==> config.mk <==
export PLATFORM = ihp-sg13g2
export DESIGN_NAME = usb_rx_nrzi_destuff
export DESIGN_NICKNAME = d
export VERILOG_FILES = /design/src/rtl/usb_rx_nrzi_destuff.sv
export SDC_FILE = /design/constraint.sdc
export NUM_CORES = 1
export LEC_CHECK = 0
export ABC_AREA = 1
export ABC_CLOCK_PERIOD_IN_PS = 1300
export BUFFER_PORTS_ARGS = -buffer_cell sg13g2_buf_2
export CORE_MARGIN = 24
export CORE_UTILIZATION = 56
export CTS_BUF_LIST = sg13g2_buf_4 sg13g2_buf_8 sg13g2_buf_16
export DETAILED_ROUTE_END_ITERATION = 10
export PLACE_DENSITY = 0.8
export SETUP_SLACK_MARGIN = 0.05
export SLEW_MARGIN = 20
export SYNTH_ARGS = -nofsm -noshare
export SYNTH_HDL_FRONTEND = slang
export SYNTH_SLANG_ARGS = --single-unit
export TNS_END_PERCENT = 30
==> constraint.sdc <==
create_clock -name clk -period 1.3 [get_ports clk]
set_clock_uncertainty 0.15 [all_clocks]
set_input_delay 0.26 -clock clk [delete_from_list [all_inputs] [get_ports clk]]
set_output_delay 0.26 -clock clk [all_outputs]
set_load 0.05 [all_outputs]
==> src/rtl/usb_rx_nrzi_destuff.sv <==
// rtl/usb_rx_nrzi_destuff.sv - USB RX NRZI decoder, bit de-stuffer and LSB-first deserialiser.
// Optional stuff-error detection and ERR lock-up enabled by defining RX_DECODER_STUFF_ERR_EN.
module usb_rx_nrzi_destuff #(
  parameter int DATA_W    = 8,
  parameter int STUFF_LEN = 6
) (
  input  logic              clk,
  input  logic              rst,
  input  logic              dplus_in_sync,
  input  logic              shift_enable,
  input  logic              eop,
  output logic              d_orig,
  output logic              bit_valid,
  output logic [DATA_W-1:0] rx_word,
  output logic              word_valid,
  output logic              stuff_err
);

  localparam int              CW        = (DATA_W > 1) ? $clog2(DATA_W) : 1;
  localparam logic [CW-1:0]   LAST_BIT  = CW'(DATA_W - 1);
  localparam logic [3:0]      STUFF_MAX = 4'(STUFF_LEN);

  typedef enum logic [1:0] {
    ST_DATA = 2'd0,
    ST_SKIP = 2'd1,
    ST_ERR  = 2'd2
  } state_t;

  state_t              state_q, state_d;
  logic                prev_level_q, prev_level_d;
  logic [3:0]          ones_cnt_q, ones_cnt_d;
  logic [CW-1:0]       bit_cnt_q, bit_cnt_d;
  logic [DATA_W-1:0]   shift_q, shift_d;
  logic                d_orig_q, d_orig_d;
  logic                bit_valid_q, bit_valid_d;
  logic [DATA_W-1:0]   rx_word_q, rx_word_d;
  logic                word_valid_q, word_valid_d;
  logic                stuff_err_q, stuff_err_d;

  logic                dec;
  logic [3:0]          ones_inc;
  logic [DATA_W-1:0]   shift_next;

  // A line level equal to the previous sample decodes as 1 (no transition).
  assign dec        = (dplus_in_sync == prev_level_q);
  assign ones_inc   = dec ? (ones_cnt_q + 4'd1) : 4'd0;
  assign shift_next = {dec, shift_q[DATA_W-1:1]};

  always_ff @(posedge clk) begin
    if (rst) begin
      state_q      <= ST_DATA;
      prev_level_q <= 1'b1;
      ones_cnt_q   <= '0;
      bit_cnt_q    <= '0;
      shift_q      <= '0;
      d_orig_q     <= 1'b1;
      bit_valid_q  <= 1'b0;
      rx_word_q    <= '0;
      word_valid_q <= 1'b0;
      stuff_err_q  <= 1'b0;
    end else begin
      state_q      <= state_d;
      prev_level_q <= prev_level_d;
      ones_cnt_q   <= ones_cnt_d;
      bit_cnt_q    <= bit_cnt_d;
      shift_q      <= shift_d;
      d_orig_q     <= d_orig_d;
      bit_valid_q  <= bit_valid_d;
      rx_word_q    <= rx_word_d;
      word_valid_q <= word_valid_d;
      stuff_err_q  <= stuff_err_d;
    end
  end

  always_comb begin
    state_d = state_q;
    if (eop) begin
      state_d = ST_DATA;
    end else if (shift_enable) begin
      case (state_q)
        ST_DATA: if (ones_inc == STUFF_MAX) state_d = ST_SKIP;
`ifdef RX_DECODER_STUFF_ERR_EN
        ST_SKIP: state_d = dec ? ST_ERR : ST_DATA;
`else
        ST_SKIP: state_d = ST_DATA;
`endif
        ST_ERR:  state_d = ST_ERR;
        default: state_d = ST_DATA;
      endcase
    end
  end

  always_comb begin
    prev_level_d = prev_level_q;
    ones_cnt_d   = ones_cnt_q;
    bit_cnt_d    = bit_cnt_q;
    shift_d      = shift_q;
    d_orig_d     = d_orig_q;
    bit_valid_d  = 1'b0;
    rx_word_d    = rx_word_q;
    word_valid_d = 1'b0;
    stuff_err_d  = 1'b0;
    if (eop) begin
      // Partial word is discarded; rx_word and d_orig keep their last values.
      prev_level_d = 1'b1;
      ones_cnt_d   = '0;
      bit_cnt_d    = '0;
      shift_d      = '0;
    end else if (shift_enable) begin
      prev_level_d = dplus_in_sync;
      case (state_q)
        ST_DATA: begin
          d_orig_d    = dec;
          bit_valid_d = 1'b1;
          ones_cnt_d  = ones_inc;
          shift_d     = shift_next;
          if (bit_cnt_q == LAST_BIT) begin
            rx_word_d    = shift_next;
            word_valid_d = 1'b1;
            bit_cnt_d    = '0;
          end else begin
            bit_cnt_d = bit_cnt_q + CW'(1);
          end
        end
        ST_SKIP: begin
          d_orig_d   = dec;
          ones_cnt_d = '0;
`ifdef RX_DECODER_STUFF_ERR_EN
          stuff_err_d = dec;
`endif
        end
        default: begin
        end
      endcase
    end
  end

  assign d_orig     = d_orig_q;
  assign bit_valid  = bit_valid_q;
  assign rx_word    = rx_word_q;
  assign word_valid = word_valid_q;
`ifdef RX_DECODER_STUFF_ERR_EN
  assign stuff_err  = stuff_err_q;
`else
  assign stuff_err  = 1'b0;
`endif

endmodule

# After elaboration in Yosys (flattened, before gate mapping)
# Index checks and enable logic that the tools add are counted.
[word_totals]
regBits = 29
latch_bits = 0
ram_bits = 0
romBits = 0
word_cells = 38
memories = 0
[classes]
add_sub_neg = 2
n_mul = 0
n_div = 0
order_cmp = 0
n_eq_ne = 6
shift = 0
muxes = 7
bitwise = 3
reduce_logical = 11
[ops]
columns = ["operator", "n"]
rows = [
  ["4-bit case mux with 2 select lines", 1],
  ["2-bit AND reduction", 3],
  ["4-bit by 1-bit adder with 4-bit output, second input constant", 1],
  ["4-bit by 3-bit == test with 1-bit output, second input constant", 1],
  ["4-bit two-way mux", 1],
  ["2-bit case mux with 2 select lines", 1],
  ["4-bit AND reduction", 1],
  ["2-bit OR reduction", 2],
  ["4-bit OR reduction", 1],
  ["3-bit by 1-bit adder with 3-bit output, second input constant", 1],
  ["3-bit == test, second input constant", 1],
  ["3-bit two-way mux", 1],
  ["1-bit NOT", 3],
  ["3-bit AND reduction", 1],
  ["3-bit OR reduction", 1],
  ["2-bit by 1-bit == test with 1-bit output, second input constant", 1],
  ["2-bit == test, second input constant", 1],
  ["2-bit logical NOT", 1],
  ["1-bit two-way mux", 2],
  ["2-bit two-way mux", 1],
  ["2-bit != test, second input constant", 1],
  ["2-bit nonzero test", 1],
  ["1-bit == test", 1],
]

# Logic depth before layout (Yosys ltp)
[depth]
word_depth = 5
depth_mapped = 7
ltp_nobuf = 7

# Worst setup path before layout
# OpenSTA, ideal clock, no wires.
[synth_path]
path_type = "input-to-reg"
start = "input shift_enable"
end = "register rx_word_q[0] (netlist: rx_word[0])"
t_arrival_ps = 699
t_required_ps = 1027
path_slack_ps = 328
cell_stages = 7
cell_sequence = "inv_4 nor2_2 inv_2 nor2_2 buf_8 nand3_1 a21oi_1"
[synth_between]
elab_chain_len = 1
[synth_rtl]
columns = ["item", "line", "rtl"]
rows = [
  ["from (decl)", "10", "input logic shift_enable,"],
  ["4-bit AND reduction (no source line)", "--", ""],
  ["to (signal assigned)", "69", "rx_word_q <= rx_word_d;"],
  ["to (decl)", "36", "logic [DATA_W-1:0] rx_word_q, rx_word_d;"],
]
# No other way between the ends.
# A chain may end at the register's enable or synchronous reset.

# Final worst setup path
[layout_path]
start = "register state_q[1]"
end = "register rx_word_q[7] (netlist: rx_word[7])"
[layout_between]
elab_chain_len = 2
[layout_rtl]
columns = ["item", "line", "rtl"]
rows = [
  ["from (decl)", "29", "state_t state_q, state_d;"],
  ["from (signal assigned)", "62", "state_q <= state_d;"],
  ["2-bit logical NOT", "111", "case (state_q)"],
  ["4-bit AND reduction (no source line)", "--", ""],
]
# No other way between the ends.

==> metrics.md <==
| Metric | Value |
|---|---|
| Reg area | `approximately 0.0014 sq mm` |
| Drt via density | `5.415` |
| Non-Filler Cell Area, Final | `roughly 0.0027 sq mm` |
| Post_cts resized | `0` |
| Maximum capacitance violations | `0` |
| Slew of the pin with the lowest slew margin | `between 0.2 and 0.25 ns` |
| Critical register-to-register path endpoint | `rx_word[7]` |
| Final hold violation count | `0` |
| Maximum level of the CTS H-tree | `2` |
| IO Port Bufs | `15` |
| Slew HR | `around nine tenths` |
| Cell seen most often among critical-path stages | `sg13g2_nor2_2` |
| Routed len/inst | `19.83 microns` |
| CP Max Fanout | `8` |
| Crit-path slowest cell | `sg13g2_dfrbpq_1` |
| Detailed router's first-iteration violation count | `63` |
| Critical path required time | `1.22 ns` |
| Highest Clock Rate | `~890 MHz` |
| Diodes inserted | `0` |
| Syn Inst Count | `between 100 and 150` |
| Largest cells by area after synthesis | `sg13g2_dfrbpq_1, sg13g2_a21oi_1, sg13g2_nand3_1, sg13g2_nand2_1, sg13g2_o21ai_1` |
| Total Routed Length | `~3700 microns` |
| Average size of a mapped cell | `around 17 sq um` |
| Max-fanout violation count | `0` |
| Residual DRC | `0` |
| ANT nets after route | `0` |
| Number of core rows | `16` |
| Initial antenna violation count | `0` |
| Cell-by-cell listing of the critical path | `nor2_2 -> inv_2 -> nor2_2 -> buf_1 -> nand3_1 -> a21oi_1` |
| Fraction of layout cells with a size suffix above 1 | `17.02%` |
| CTS Sinks | `28` |
| Buffer levels on the longest clock path | `2` |
| Cell variety after synth | `26` |
| Sum Neg Setup Slack | `0 ns` |
| Count of fill cells added during filler insertion | `between 150 and 200` |
| TAP cells | `0` |
| CP Launch Type | `flop` |
| Placed Instance Area | `roughly 0.0027 sq mm` |
| Clock tree from TritonCTS | `done` |
| Leftover overflow at the end of global routing | `0` |
| Number of buffers inserted by hold repair at cts | `0` |
| Setup repair after global routing missed its margin | `false` |
| Power density cells | `571.6 mW/mm^2` |
| Worst setup path class | `flop to flop` |
| Count of pins on the block boundary | `17` |
| Status | `completed` |
| Reg-to-reg startpoint | `state_q[1]` |
| Combined area of the multi-input logic cells | `between 800 and 900 sq um` |
| Length of routed Metal3 wiring | `around 1600 microns` |
| Family with the most delay on the worst path | `simple AND/OR/NAND/NOR gates` |
| Proportion of synthesized chip area in sequential cells | `58.29%` |
| Total standard cell area after synthesis | `~0.0024 sq mm` |
| CP Data Arrival Time | `1.05 ns` |
| Maximum number of pins on one net before global-route repair | `9` |
| Chip width | `about 110 microns` |
| Area of the die | `0.01273 sq mm` |
| Buffers and inverters on the worst path | `2` |
| Final Cycle Share | `86.78%` |
| Net count of the finished layout | `roughly 200` |
| Count of state elements after synthesis | `28` |
| Path category of the worst min-delay check | `primary input to flop` |
| Clock insertion delay at the later pin of the skew report | `roughly 0.20 ns` |
| Die boundary height | `approximately 110 microns` |
| Final setup viols | `0` |
| Beginning of the worst hold path | `rst` |
| HPWL reported at the end of detailed placement | `slightly below 3000 microns` |
| Clock-pin slew on the worst setup and hold paths | `approximately 0.050 ns` |
| Highest-count cells in the layout ignoring fill and taps | `sg13g2_dfrbpq_1, sg13g2_tiehi, sg13g2_a21oi_1` |
| IR drop worst, VDD | `between 3 and 4 mV` |
| Sink of the worst hold path | `d_orig` |
| Clock root cell | `sg13g2_buf_4` |
| Initial standard-cell utilization of the core | `~60%` |
| GR Util All Layers | `approximately 4.5%` |
| Tmin final | `roughly 1.1 ns` |
| Number of cells on the worst reg-to-reg path | `6` |
| Biggest area consumer among synthesized cells | `sg13g2_dfrbpq_1` |
| Placer congestion estimate | `around 0.52` |
| Top-area cell type share of the netlist area | `58.29%` |
| Synth-to-Final Area Change | `16.42%` |
| Number of synthesis warnings | `1` |
| Wl on Metal2 | `slightly above 2000 microns` |
| Post-CTS setup buffer count | `0` |
| Metal4 routed WL | `~50 microns` |
| Detailed Routing Iterations Pass 1 | `4` |
| Core outline area | `0.003919 sq mm` |
| Number of cells on the worst hold path | `3` |
| Vias | `roughly 1,000` |
| Number of global-route vias before repair | `between 1,000 and 1,500` |
| CP endpoint kind | `flop` |
| CTS Buf Count | `5` |
| CP max stage delay | `about 0.23 ns` |
| First-pass GRT wire length | `between 6000 and 7000 microns` |
| Static leakage | `between 80 and 90 nW` |
| Number of gates on the worst path with buffers counted | `6` |
| Worst reg2reg setup slack | `about 0.17 ns` |
| Max-slew violations | `0` |
## power by group
group | switching (mW) | internal, mW
sequential | 0.00725 | 1.17
combinational | 0.0557 | 0.0198
clock | 0.169 | 0.142
## worst reg2reg max path, stage by stage (launching register included)
cell	delay [ns]
sg13g2_dfrbpq_1	0.23
sg13g2_nor2_2	0.09
sg13g2_inv_2	0.05
sg13g2_nor2_2	0.15
sg13g2_buf_1	0.15
sg13g2_nand3_1	0.09
sg13g2_a21oi_1	0.08
## cells by family after synthesis
group	share of synthesized area [%]
AND/OR/NAND/NOR	21.74
AO/OA/AOI/OAI	12.10
flip-flops	58.29
buffers and inverters	6.014
XOR/XNOR	1.234
other	0.6168
## layer usage
layer	global-route usage (%)	share of wire (%)
Metal2	11.76	55
Metal3	6.845	44
Metal4	0	1.3
Metal5	0	0
## how the worst max path moves through the flow
stage / startpoint / to
floorplan: shift_enable / rx_word[0]
global placement: shift_enable / rx_word[7]
detailed placement: shift_enable / rx_word[6]
CTS: state_q[1] / rx_word[6]
global route: state_q[1] / rx_word[6]
finish: state_q[1] / rx_word[7]
## cells in the mapped netlist
library cell      n
sg13g2_nor3_1     1
sg13g2_nand4_1    2
sg13g2_and2_1     1
sg13g2_buf_1      1
sg13g2_nand3_1   17
sg13g2_buf_2      2
sg13g2_tielo      1
sg13g2_a21oi_1   22
sg13g2_dfrbpq_1  28
sg13g2_xnor2_1    1
sg13g2_nand2b_1   1
sg13g2_buf_8      1
sg13g2_inv_4      1
sg13g2_nor2_1     8
sg13g2_and3_1     1
sg13g2_nand2_1   19
sg13g2_tiehi      1
sg13g2_xor2_1     1
sg13g2_a21o_1     1
sg13g2_nor2b_2    1
sg13g2_nor2_2     6
sg13g2_nand2_2    2
sg13g2_o21ai_1    8
sg13g2_buf_4      1
sg13g2_inv_1     11
sg13g2_inv_2      1
## through the flow
step           total power [mW]  utilization, %  setup slack (ns)  hold WS, ns  std cells
6_report                  1.566           69.91            0.1719       0.1253        188
2_1_floorplan             1.250               -            0.3281       0.1155        167
3_3_place_gp              1.264           68.06           0.09220       0.1247        183
5_1_grt                   1.613           69.91           0.06666       0.1133        188
4_1_cts                   1.570           69.91            0.1963       0.1184        188
3_5_place_dp              1.268           68.06           0.05250       0.1381        183
## cell type report
cell class	instances	share of cell area, %
tie cells	29	7.682
flip-flops and latches	28	50.07
repair buffers	21	6.623
inverters	13	2.848
multi-input cells	92	30.13
clock buffers	5	2.649
## state kept, by name, summed over array words and instances (netlist names)
name / count
rx_word: 8
d_orig: 1
state_q: 2
word_valid: 1
prev_level_q: 1
bit_cnt_q: 3
shift_q: 7
bit_valid: 1
ones_cnt_q: 4
Power figures use the tool's default switching activity.
